### config.mk
export PLATFORM = asap7
export DESIGN_NAME = ex_mem_reg_flat
export DESIGN_NICKNAME = d
export VERILOG_FILES = /design/src/rtl/ex_mem_reg_pkg.sv /design/src/rtl/ex_mem_reg_if.sv /design/src/rtl/ex_mem_reg_dff_en_clr.sv /design/src/rtl/ex_mem_reg.sv /design/src/flat_wrapper.sv
export SDC_FILE = /design/constraint.sdc
export NUM_CORES = 1
export LEC_CHECK = 0
export BUFFER_PORTS_ARGS = -buffer_cell BUFx2_ASAP7_75t_R
export CAP_MARGIN = 20
export CORE_ASPECT_RATIO = 1.4
export CORE_MARGIN = 1
export CORE_UTILIZATION = 35
export CORNER = BC
export DETAILED_ROUTE_END_ITERATION = 16
export PLACE_DENSITY_LB_ADDON = 0.25
export REMOVE_ABC_BUFFERS = 1
export SLEW_MARGIN = 40
export SYNTH_ARGS = -nofsm -noshare
export SYNTH_HDL_FRONTEND = slang
export SYNTH_HIERARCHICAL = 1
export SYNTH_MINIMUM_KEEP_SIZE = 0
export SYNTH_SLANG_ARGS = --single-unit
### constraint.sdc
# times in ps, capacitances in fF
create_clock -name clk -period 205 [get_ports clk]
set_input_delay 41 -clock clk [delete_from_list [all_inputs] [get_ports clk]]
set_output_delay 41 -clock clk [all_outputs]
set_load 3 [all_outputs]
### src/rtl/ex_mem_reg_pkg.sv
// rtl/ex_mem_reg_pkg.sv - shared widths and control-bundle layout for the EX/MEM register
package ex_mem_reg_pkg;

  localparam int DW = 16;
  localparam int RW = 3;

  // Control bundle bit positions
  localparam int CTRL_W          = 6;
  localparam int CTRL_REG_WRITE  = 0;
  localparam int CTRL_MEM_READ   = 1;
  localparam int CTRL_MEM_WRITE  = 2;
  localparam int CTRL_MEM_TO_REG = 3;
  localparam int CTRL_LINK       = 4;
  localparam int CTRL_HALT       = 5;

  typedef logic [CTRL_W-1:0] ctrl_t;

  localparam ctrl_t CTRL_BUBBLE = '0;

endpackage

### src/rtl/ex_mem_reg_if.sv
// rtl/ex_mem_reg_if.sv - EX-side inputs, MEM-side outputs and hazard signals of the EX/MEM register
interface ex_mem_reg_if;
  import ex_mem_reg_pkg::*;

  logic          ex_valid;
  logic [DW-1:0] ex_result;
  logic [DW-1:0] ex_st_data;
  logic [DW-1:0] ex_pc_inc;
  logic [RW-1:0] ex_wr_reg;
  logic          ex_reg_write;
  logic          ex_mem_read;
  logic          ex_mem_write;
  logic          ex_mem_to_reg;
  logic          ex_link;
  logic          ex_halt;
  logic [RW-1:0] id_rs;
  logic [RW-1:0] id_rt;

  logic          mem_valid;
  logic [DW-1:0] mem_result;
  logic [DW-1:0] mem_st_data;
  logic [DW-1:0] mem_pc_inc;
  logic [RW-1:0] mem_wr_reg;
  logic          mem_reg_write;
  logic          mem_mem_read;
  logic          mem_mem_write;
  logic          mem_mem_to_reg;
  logic          mem_link;
  logic          mem_halt;
  logic          fwd_rs_hit;
  logic          fwd_rt_hit;
  logic          load_use;
  logic          halt_seen;
  logic          err;

  modport master (
    output ex_valid, ex_result, ex_st_data, ex_pc_inc, ex_wr_reg, ex_reg_write,
           ex_mem_read, ex_mem_write, ex_mem_to_reg, ex_link, ex_halt, id_rs, id_rt,
    input  mem_valid, mem_result, mem_st_data, mem_pc_inc, mem_wr_reg, mem_reg_write,
           mem_mem_read, mem_mem_write, mem_mem_to_reg, mem_link, mem_halt,
           fwd_rs_hit, fwd_rt_hit, load_use, halt_seen, err
  );

  modport slave (
    input  ex_valid, ex_result, ex_st_data, ex_pc_inc, ex_wr_reg, ex_reg_write,
           ex_mem_read, ex_mem_write, ex_mem_to_reg, ex_link, ex_halt, id_rs, id_rt,
    output mem_valid, mem_result, mem_st_data, mem_pc_inc, mem_wr_reg, mem_reg_write,
           mem_mem_read, mem_mem_write, mem_mem_to_reg, mem_link, mem_halt,
           fwd_rs_hit, fwd_rt_hit, load_use, halt_seen, err
  );

endinterface

### src/rtl/ex_mem_reg_dff_en_clr.sv
// rtl/ex_mem_reg_dff_en_clr.sv - width-parameterised flop with synchronous clear (dominant) and enable
module dff_en_clr #(
  parameter int W = 1
) (
  input  logic         clk,
  input  logic         clr,
  input  logic         en,
  input  logic [W-1:0] d,
  output logic [W-1:0] q
);

  logic [W-1:0] q_q;

  always_ff @(posedge clk) begin
    if (clr) begin
      q_q <= '0;
    end else if (en) begin
      q_q <= d;
    end
  end

  assign q = q_q;

endmodule

### src/rtl/ex_mem_reg.sv
// rtl/ex_mem_reg.sv - EX/MEM pipeline register with stall/flush, sticky halt/err and forward matching
module ex_mem_reg
  import ex_mem_reg_pkg::*;
(
  input  logic         clk,
  input  logic         rst,
  input  logic         stall,
  input  logic         flush,
  ex_mem_reg_if.slave  bus
);

  logic          load_en;
  logic          pipe_clr;
  logic          pipe_en;
  ctrl_t         ctrl_d;
  ctrl_t         ctrl_q;
  logic          valid_q;
  logic [DW-1:0] result_q;
  logic [DW-1:0] st_data_q;
  logic [DW-1:0] pc_inc_q;
  logic [RW-1:0] wr_reg_q;
  logic          halt_seen_d;
  logic          halt_seen_q;
  logic          err_d;
  logic          err_q;

  // Clear beats enable inside the flop, so rst wins over stall and a flush only lands when not stalled.
  assign pipe_clr = rst | (flush & ~stall);
  assign pipe_en  = ~stall;
  assign load_en  = ~stall & ~flush;

  always_comb begin
    ctrl_d = CTRL_BUBBLE;
    if (bus.ex_valid) begin
      ctrl_d[CTRL_REG_WRITE]  = bus.ex_reg_write;
      ctrl_d[CTRL_MEM_READ]   = bus.ex_mem_read;
      ctrl_d[CTRL_MEM_WRITE]  = bus.ex_mem_write;
      ctrl_d[CTRL_MEM_TO_REG] = bus.ex_mem_to_reg;
      ctrl_d[CTRL_LINK]       = bus.ex_link;
      ctrl_d[CTRL_HALT]       = bus.ex_halt;
    end
  end

  assign halt_seen_d = halt_seen_q | (bus.ex_valid & bus.ex_halt);
  assign err_d       = err_q | (bus.ex_valid & bus.ex_mem_read & bus.ex_mem_write);

  dff_en_clr #(.W(1))      u_valid   (.clk(clk), .clr(pipe_clr), .en(pipe_en), .d(bus.ex_valid),   .q(valid_q));
  dff_en_clr #(.W(DW))     u_result  (.clk(clk), .clr(pipe_clr), .en(pipe_en), .d(bus.ex_result),  .q(result_q));
  dff_en_clr #(.W(DW))     u_st_data (.clk(clk), .clr(pipe_clr), .en(pipe_en), .d(bus.ex_st_data), .q(st_data_q));
  dff_en_clr #(.W(DW))     u_pc_inc  (.clk(clk), .clr(pipe_clr), .en(pipe_en), .d(bus.ex_pc_inc),  .q(pc_inc_q));
  dff_en_clr #(.W(RW))     u_wr_reg  (.clk(clk), .clr(pipe_clr), .en(pipe_en), .d(bus.ex_wr_reg),  .q(wr_reg_q));
  dff_en_clr #(.W(CTRL_W)) u_ctrl    (.clk(clk), .clr(pipe_clr), .en(pipe_en), .d(ctrl_d),         .q(ctrl_q));

  // Sticky flags only accumulate on a real load and are cleared solely by reset.
  dff_en_clr #(.W(1)) u_halt_seen (.clk(clk), .clr(rst), .en(load_en), .d(halt_seen_d), .q(halt_seen_q));
  dff_en_clr #(.W(1)) u_err       (.clk(clk), .clr(rst), .en(load_en), .d(err_d),       .q(err_q));

  assign bus.mem_valid      = valid_q;
  assign bus.mem_result     = result_q;
  assign bus.mem_st_data    = st_data_q;
  assign bus.mem_pc_inc     = pc_inc_q;
  assign bus.mem_wr_reg     = wr_reg_q;
  assign bus.mem_reg_write  = ctrl_q[CTRL_REG_WRITE];
  assign bus.mem_mem_read   = ctrl_q[CTRL_MEM_READ];
  assign bus.mem_mem_write  = ctrl_q[CTRL_MEM_WRITE];
  assign bus.mem_mem_to_reg = ctrl_q[CTRL_MEM_TO_REG];
  assign bus.mem_link       = ctrl_q[CTRL_LINK];
  assign bus.mem_halt       = ctrl_q[CTRL_HALT];
  assign bus.halt_seen      = halt_seen_q;
  assign bus.err            = err_q;

  // A load result is not ready in MEM, so it is reported as load_use rather than forwarded.
  assign bus.fwd_rs_hit = valid_q & ctrl_q[CTRL_REG_WRITE] & ~ctrl_q[CTRL_MEM_READ] & (wr_reg_q == bus.id_rs);
  assign bus.fwd_rt_hit = valid_q & ctrl_q[CTRL_REG_WRITE] & ~ctrl_q[CTRL_MEM_READ] & (wr_reg_q == bus.id_rt);
  assign bus.load_use   = valid_q & ctrl_q[CTRL_MEM_READ] &
                          ((wr_reg_q == bus.id_rs) | (wr_reg_q == bus.id_rt));

endmodule

### src/flat_wrapper.sv
// flat-port wrapper written by rule: the top's interface ports become plain ports
module ex_mem_reg_flat import ex_mem_reg_pkg::*;
  (clk, rst, stall, flush, bus_ex_valid, bus_ex_result, bus_ex_st_data, bus_ex_pc_inc, bus_ex_wr_reg, bus_ex_reg_write, bus_ex_mem_read, bus_ex_mem_write, bus_ex_mem_to_reg, bus_ex_link, bus_ex_halt, bus_id_rs, bus_id_rt, bus_mem_valid, bus_mem_result, bus_mem_st_data, bus_mem_pc_inc, bus_mem_wr_reg, bus_mem_reg_write, bus_mem_mem_read, bus_mem_mem_write, bus_mem_mem_to_reg, bus_mem_link, bus_mem_halt, bus_fwd_rs_hit, bus_fwd_rt_hit, bus_load_use, bus_halt_seen, bus_err);
  ex_mem_reg_if bus_i ();
  input  logic clk;
  input  logic rst;
  input  logic stall;
  input  logic flush;
  input wire logic [$bits(bus_i.ex_valid)-1:0] bus_ex_valid;
  input wire logic [$bits(bus_i.ex_result)-1:0] bus_ex_result;
  input wire logic [$bits(bus_i.ex_st_data)-1:0] bus_ex_st_data;
  input wire logic [$bits(bus_i.ex_pc_inc)-1:0] bus_ex_pc_inc;
  input wire logic [$bits(bus_i.ex_wr_reg)-1:0] bus_ex_wr_reg;
  input wire logic [$bits(bus_i.ex_reg_write)-1:0] bus_ex_reg_write;
  input wire logic [$bits(bus_i.ex_mem_read)-1:0] bus_ex_mem_read;
  input wire logic [$bits(bus_i.ex_mem_write)-1:0] bus_ex_mem_write;
  input wire logic [$bits(bus_i.ex_mem_to_reg)-1:0] bus_ex_mem_to_reg;
  input wire logic [$bits(bus_i.ex_link)-1:0] bus_ex_link;
  input wire logic [$bits(bus_i.ex_halt)-1:0] bus_ex_halt;
  input wire logic [$bits(bus_i.id_rs)-1:0] bus_id_rs;
  input wire logic [$bits(bus_i.id_rt)-1:0] bus_id_rt;
  output wire logic [$bits(bus_i.mem_valid)-1:0] bus_mem_valid;
  output wire logic [$bits(bus_i.mem_result)-1:0] bus_mem_result;
  output wire logic [$bits(bus_i.mem_st_data)-1:0] bus_mem_st_data;
  output wire logic [$bits(bus_i.mem_pc_inc)-1:0] bus_mem_pc_inc;
  output wire logic [$bits(bus_i.mem_wr_reg)-1:0] bus_mem_wr_reg;
  output wire logic [$bits(bus_i.mem_reg_write)-1:0] bus_mem_reg_write;
  output wire logic [$bits(bus_i.mem_mem_read)-1:0] bus_mem_mem_read;
  output wire logic [$bits(bus_i.mem_mem_write)-1:0] bus_mem_mem_write;
  output wire logic [$bits(bus_i.mem_mem_to_reg)-1:0] bus_mem_mem_to_reg;
  output wire logic [$bits(bus_i.mem_link)-1:0] bus_mem_link;
  output wire logic [$bits(bus_i.mem_halt)-1:0] bus_mem_halt;
  output wire logic [$bits(bus_i.fwd_rs_hit)-1:0] bus_fwd_rs_hit;
  output wire logic [$bits(bus_i.fwd_rt_hit)-1:0] bus_fwd_rt_hit;
  output wire logic [$bits(bus_i.load_use)-1:0] bus_load_use;
  output wire logic [$bits(bus_i.halt_seen)-1:0] bus_halt_seen;
  output wire logic [$bits(bus_i.err)-1:0] bus_err;
  assign bus_i.ex_valid = bus_ex_valid;
  assign bus_i.ex_result = bus_ex_result;
  assign bus_i.ex_st_data = bus_ex_st_data;
  assign bus_i.ex_pc_inc = bus_ex_pc_inc;
  assign bus_i.ex_wr_reg = bus_ex_wr_reg;
  assign bus_i.ex_reg_write = bus_ex_reg_write;
  assign bus_i.ex_mem_read = bus_ex_mem_read;
  assign bus_i.ex_mem_write = bus_ex_mem_write;
  assign bus_i.ex_mem_to_reg = bus_ex_mem_to_reg;
  assign bus_i.ex_link = bus_ex_link;
  assign bus_i.ex_halt = bus_ex_halt;
  assign bus_i.id_rs = bus_id_rs;
  assign bus_i.id_rt = bus_id_rt;
  assign bus_mem_valid = bus_i.mem_valid;
  assign bus_mem_result = bus_i.mem_result;
  assign bus_mem_st_data = bus_i.mem_st_data;
  assign bus_mem_pc_inc = bus_i.mem_pc_inc;
  assign bus_mem_wr_reg = bus_i.mem_wr_reg;
  assign bus_mem_reg_write = bus_i.mem_reg_write;
  assign bus_mem_mem_read = bus_i.mem_mem_read;
  assign bus_mem_mem_write = bus_i.mem_mem_write;
  assign bus_mem_mem_to_reg = bus_i.mem_mem_to_reg;
  assign bus_mem_link = bus_i.mem_link;
  assign bus_mem_halt = bus_i.mem_halt;
  assign bus_fwd_rs_hit = bus_i.fwd_rs_hit;
  assign bus_fwd_rt_hit = bus_i.fwd_rt_hit;
  assign bus_load_use = bus_i.load_use;
  assign bus_halt_seen = bus_i.halt_seen;
  assign bus_err = bus_i.err;
  ex_mem_reg u_core (.clk(clk), .rst(rst), .stall(stall), .flush(flush), .bus(bus_i));
endmodule
Word-level counts from Yosys, hierarchy flattened
Cells that the tools add are included.

storage, ports and cells
  register bits = 60
  input port bits = 68
  output and inout port bits = 63
  logic and storage cells = 29

operators by class
  equal/unequal tests = 2
  muxes and demuxes = 1
  bitwise operators = 18

operators with widths
  operator           number
  bitwise AND 1 bit  11
  == test 3 bit      2
  2-to-1 mux 6 bit   1
  bitwise OR 1 bit   4
  inverter 1 bit     3

Depth between registers and ports, before layout
  word-level depth = 3
  gate-level depth with buffers = 5
  mapped depth without buffers = 4

Cells and area by module
The synthesis kept the hierarchy.

by module, submodules not included
  module                             times used  cells an instance  area each (µm²)
  dff_en_clr at u_core.u_pc_inc ...  3           85                 10.789
  dff_en_clr at u_core.u_ctrl        1           32                 4.039
  ex_mem_reg                         1           24                 2.479
  dff_en_clr at u_core.u_err ...     3           5                  0.627
  dff_en_clr at u_core.u_wr_reg      1           15                 1.881

Worst setup path before layout
OpenSTA, ideal clock, no wires.

  path kind = input to register
  start point = input port stall
  end point = register u_core.u_pc_inc.q_q[10] (netlist: u_core/u_pc_inc/q[10])
  arrival = 211.7 ps
  path slack = -21.8 ps
  stages = 5
  buffers on the path = 2
  cell sequence = INVx1 -> AO21x1 -> BUFx4f -> BUFx6f -> AOI21x1

on the way
  longest elaborated chain between the ends = 3

ends and longest elaborated chain
  what                  RTL line                     RTL
  start, declared       flat_wrapper.sv:7            input logic stall;
  inverter 1 bit        -
  bitwise AND 1 bit     ex_mem_reg.sv:28             assign pipe_clr = rst | (flush & ~stall);
  bitwise OR 1 bit      ex_mem_reg.sv:28
  net u_core.pipe_clr   ex_mem_reg.sv:13             logic pipe_clr;
  end signal, assigned  ex_mem_reg_dff_en_clr.sv:16  q_q <= '0;
  end signal, assigned  ex_mem_reg_dff_en_clr.sv:18  q_q <= d;
  end, declared         ex_mem_reg_dff_en_clr.sv:12  logic [W-1:0] q_q;

The timed path passes the listed nets, and every way through them passes these cells.
A chain may end at the register's enable or synchronous reset.

Worst setup path after layout
  start point = register u_core.u_wr_reg.q_q[0] (netlist: u_core/u_wr_reg/q[0])
  end point = output port bus_load_use

on the way
  longest elaborated chain between the ends = 3
  elaborated cells between the ends (all ways) = 4

ends and longest elaborated chain
  what                    RTL line                     RTL
  start, declared         ex_mem_reg_dff_en_clr.sv:12
  start signal, assigned  ex_mem_reg_dff_en_clr.sv:16
  start signal, assigned  ex_mem_reg_dff_en_clr.sv:18
  == test 3 bit           ex_mem_reg.sv:76             ((wr_reg_q == bus.id_rs) | (wr_reg_q == bus.id_rt));
  bitwise OR 1 bit (*)    ex_mem_reg.sv:76
  bitwise AND 1 bit (*)   ex_mem_reg.sv:75             assign bus.load_use = valid_q & ctrl_q[CTRL_MEM_READ] &
  end, declared           flat_wrapper.sv:35           output wire logic [$bits(bus_i.load_use)-1:0] bus_load_use;

Mark *: on every way between the ends. The rest lies on a longest branch, timed or not.

==> metrics.md <==
| Metric | Value |
|---|---|
| Power per cell area | `18500 nW/um2` |
| Boundary Pins | `131` |
| Die X-Extent | `11.3 um` |
| CP delay by family, top | `flip-flops` |
| Rel. slew slack | `60.9%` |
| Post-Synthesis Cell Area | `42.6 um2` |
| Period minus WS final | `213 ps` |
| Post-synthesis area per instance | `0.125 um2` |
| HPWL after detailed placement | `631 um` |
| DR vias/cell | `5.17` |
| CTS Buffer Depth | `2` |
| CTS tree | `built` |
| Synth async-reset ratio | `0%` |
| Layout Area Growth over Synthesis | `30.5%` |
| Adder-Cell Fraction of Synth Area | `0%` |
| Area post-placement | `53.6 um2` |
| Worst setup path class | `reg -> out` |
| Simple-Gate Fraction of Synth Area | `27.6%` |
| N_diodes | `0` |
| Clock Sinks | `60` |
| Sequential area share after synthesis | `41.0%` |
| All-Layer GR Usage | `5.99%` |
| M2 Wirelength | `269 um` |
| M4 WL | `72 um` |
| Setup violation total in the final timing report | `3` |
| Lkg Pwr | `0.0362 uW` |
| ANT nets after route | `0` |
| Largest net degree at the start of global routing | `117` |
| Design area | `55.7 um2` |
| Critical Path Sink Type | `output pin` |
| Setup ws final | `-8.13 ps` |
| Startpoint Class | `flip-flop` |
| Final #Nets | `538` |
| Starting DRT DRC Count | `68` |
| Count leader, synth | `INVx1` |
| Skew-Pair Late Insertion Delay | `44 ps` |
| XOR/XNOR share of the synthesized area | `2.26%` |
| Num CTS Buffers | `9` |
| Drt first pass iters | `4` |
| Peak Freq | `4690 MHz` |
| CTS H-tree depth | `3` |
| Status | `complete, but fails checks` |
| WL M3 | `384 um` |
| Maximum VDD drop | `0.00454 V` |
| Critical path buffers and inverters | `2` |
| Critical path required time | `164 ps` |
| Hold Crit Class | `in -> reg` |
| Hold-fix buffers at CTS | `0` |
| Synth top area cells | `DFFHQNx1, AOI21x1, NAND2x1` |
| Post-synthesis cell count | `341` |
| Worst Max-Slew Pin Slew | `125 ps` |
| Die height | `15.1 um` |
| First-pass GRT wire length | `1310 um` |
| Drt drc | `0` |
| Seq cells post-synth | `60` |
| Clock Skews | `0 ps` |
| Initial core utilization | `35.4%` |
| Routed via count | `2939` |
| Compound-Gate Fraction of Synth Area | `17.3%` |
| CTS clk-pin slew, worst paths | `14 ps` |
| Largest family of logic cells by synthesized area | `simple AND/OR/NAND/NOR gates` |
| Wire per inst | `1.41 um` |
| Tcrit/Tclk final | `104%` |
| Share of layout cells above drive strength 1 | `48.4%` |
| Worst path slowest cell | `DFFHQNx1` |
| RSZ-0062 raised after global routing | `true` |
| Setup TNS | `-13.2 ps` |
| Synth top area share | `41.0%` |
| Most frequent cells after synthesis | `INVx1, AOI21x1, DFFHQNx1, NAND2x1, OR2x2` |
| Gr ovfl total | `0` |
| Die ar. | `171 um2` |
| Max-slew violation count | `0` |
| CTS root buffer | `BUFx4` |
| Ys Warns | `41` |
| CP Cell Sequence | `INVx2, XNOR2x2, AND3x1, OA211x2, BUFx6f` |
| Top fanout value on the critical path | `3` |
| Final Total Pwr | `1030 uW` |
| GP Congestion | `0.520` |
| Final Hold Violating Endpoints | `0` |
| Max capacitance violation total | `0` |
| Post-synth top area cell | `DFFHQNx1` |
| Yosys cell types | `15` |
| Post-detailed-routing wire length | `803 um` |
| Number of global-route vias before repair | `3147` |
| Ys flop type | `DFFHQNx1` |
| Failing checks | `setup timing` |
| Port bufs | `130` |
| CP arrival | `172 ps` |
| CP max stage delay | `41 ps` |
| Post-CTS Setup Inserts | `0` |
| Row cnt | `48` |
| Core Footprint | `120 um2` |
[layer usage]
metal	part of all wire [%]	vias to the layer above	global-route usage, %
M1	-	1271	-
M2	33	1426	10.9
M3	48	152	11.7
M4	9.0	90	2.59
M5	9.6	0	4.39
M6	0	0	0
M7	0	-	0
[logic make-up (layout without fill, tap and decap cells)]
logic type / Yosys count / count (layout)
flops: 60 / 60
xor+xnor: 6 / 6
simple gates: 132 / 132
buf+inv: 79 / 211
compound gates: 64 / 64
[sequential cells by signal, summed over array words and instances, names as in the netlist]
signal and count:
u_core/u_err/q 1, u_core/u_st_data/q 16, u_core/u_result/q 16, u_core/u_valid/q 1
u_core/u_wr_reg/q 3, u_core/u_halt_seen/q 1, u_core/u_ctrl/q 6, u_core/u_pc_inc/q 16
[area by class of cell]
type / instances / area [um2]
clock buffer: 14 / 1.81
sequential: 60 / 17.5
tap: 96 / 2.80
inverter: 62 / 2.77
timing repair buffer: 135 / 10.7
fill: 667 / 64.7
multi-input combinational: 202 / 20.1
[worst reg2reg max path, stage by stage, from the launching register on]
cell	delay, ps
DFFHQNx1	39
INVx1	11
AO21x1	14
NAND2x1	8
AOI21x1	9
[layout by cell type, fill, tap and decap left out, types with 2 or more instances in the layout]
master,instances
BUFx12,3
BUFx4,9
OR2x4,8
DFFHQNx1,60
AND3x1,3
AOI21x1,60
AO21x1,2
BUFx6f,6
INVx1,58
AND2x2,8
BUFx2,128
OR2x2,52
INVx2,4
NAND2x1,60
XNOR2x2,6
[final timing paths]
check / start / endpoint / slack (ps) / cells past startpoint
worst max-delay path: u_core/u_wr_reg/q[0]$_SDFFE_PP0P_ / bus_load_use / -8 / 5
worst min-delay path: rst / u_core/u_halt_seen/q$_SDFFE_PP0P_ / 4 / 2
worst max register to register: u_core/u_halt_seen/q$_SDFFE_PP0P_ / u_core/u_halt_seen/q$_SDFFE_PP0P_ / 119 / 4
worst min register to register: u_core/u_result/q[8]$_SDFFE_PP0P_ / u_core/u_result/q[8]$_SDFFE_PP0P_ / 47 / 2
[power breakdown]
| group | internal [uW] | switching (uW) | leakage (uW) |
|---|---|---|---|
| sequential | 465 | 10.9 | 0.00979 |
| clock | 220 | 149 | 0.00150 |
| combinational | 87.0 | 100 | 0.0249 |
| total | 772 | 261 | 0.0362 |
[stage by stage]
step                util, %  worst slack [ps]  std cells  hold WS (ps)
floorplan                 -              -344        324          35.7
global placement       44.5              33.3        555          46.1
detailed placement     44.5              33.1        555          46.0
CTS                    46.2             -10.3        569          1.59
global route           46.2             -15.3        569         0.481
finish                 46.2             -8.13        569          3.62
[what timing repair did]
item / CTS / global route
pin swaps: 6 / 5
resized for setup: 9 / 0
endpoints found under the setup margin: 3 / 3
Power figures use the tool's default switching activity.
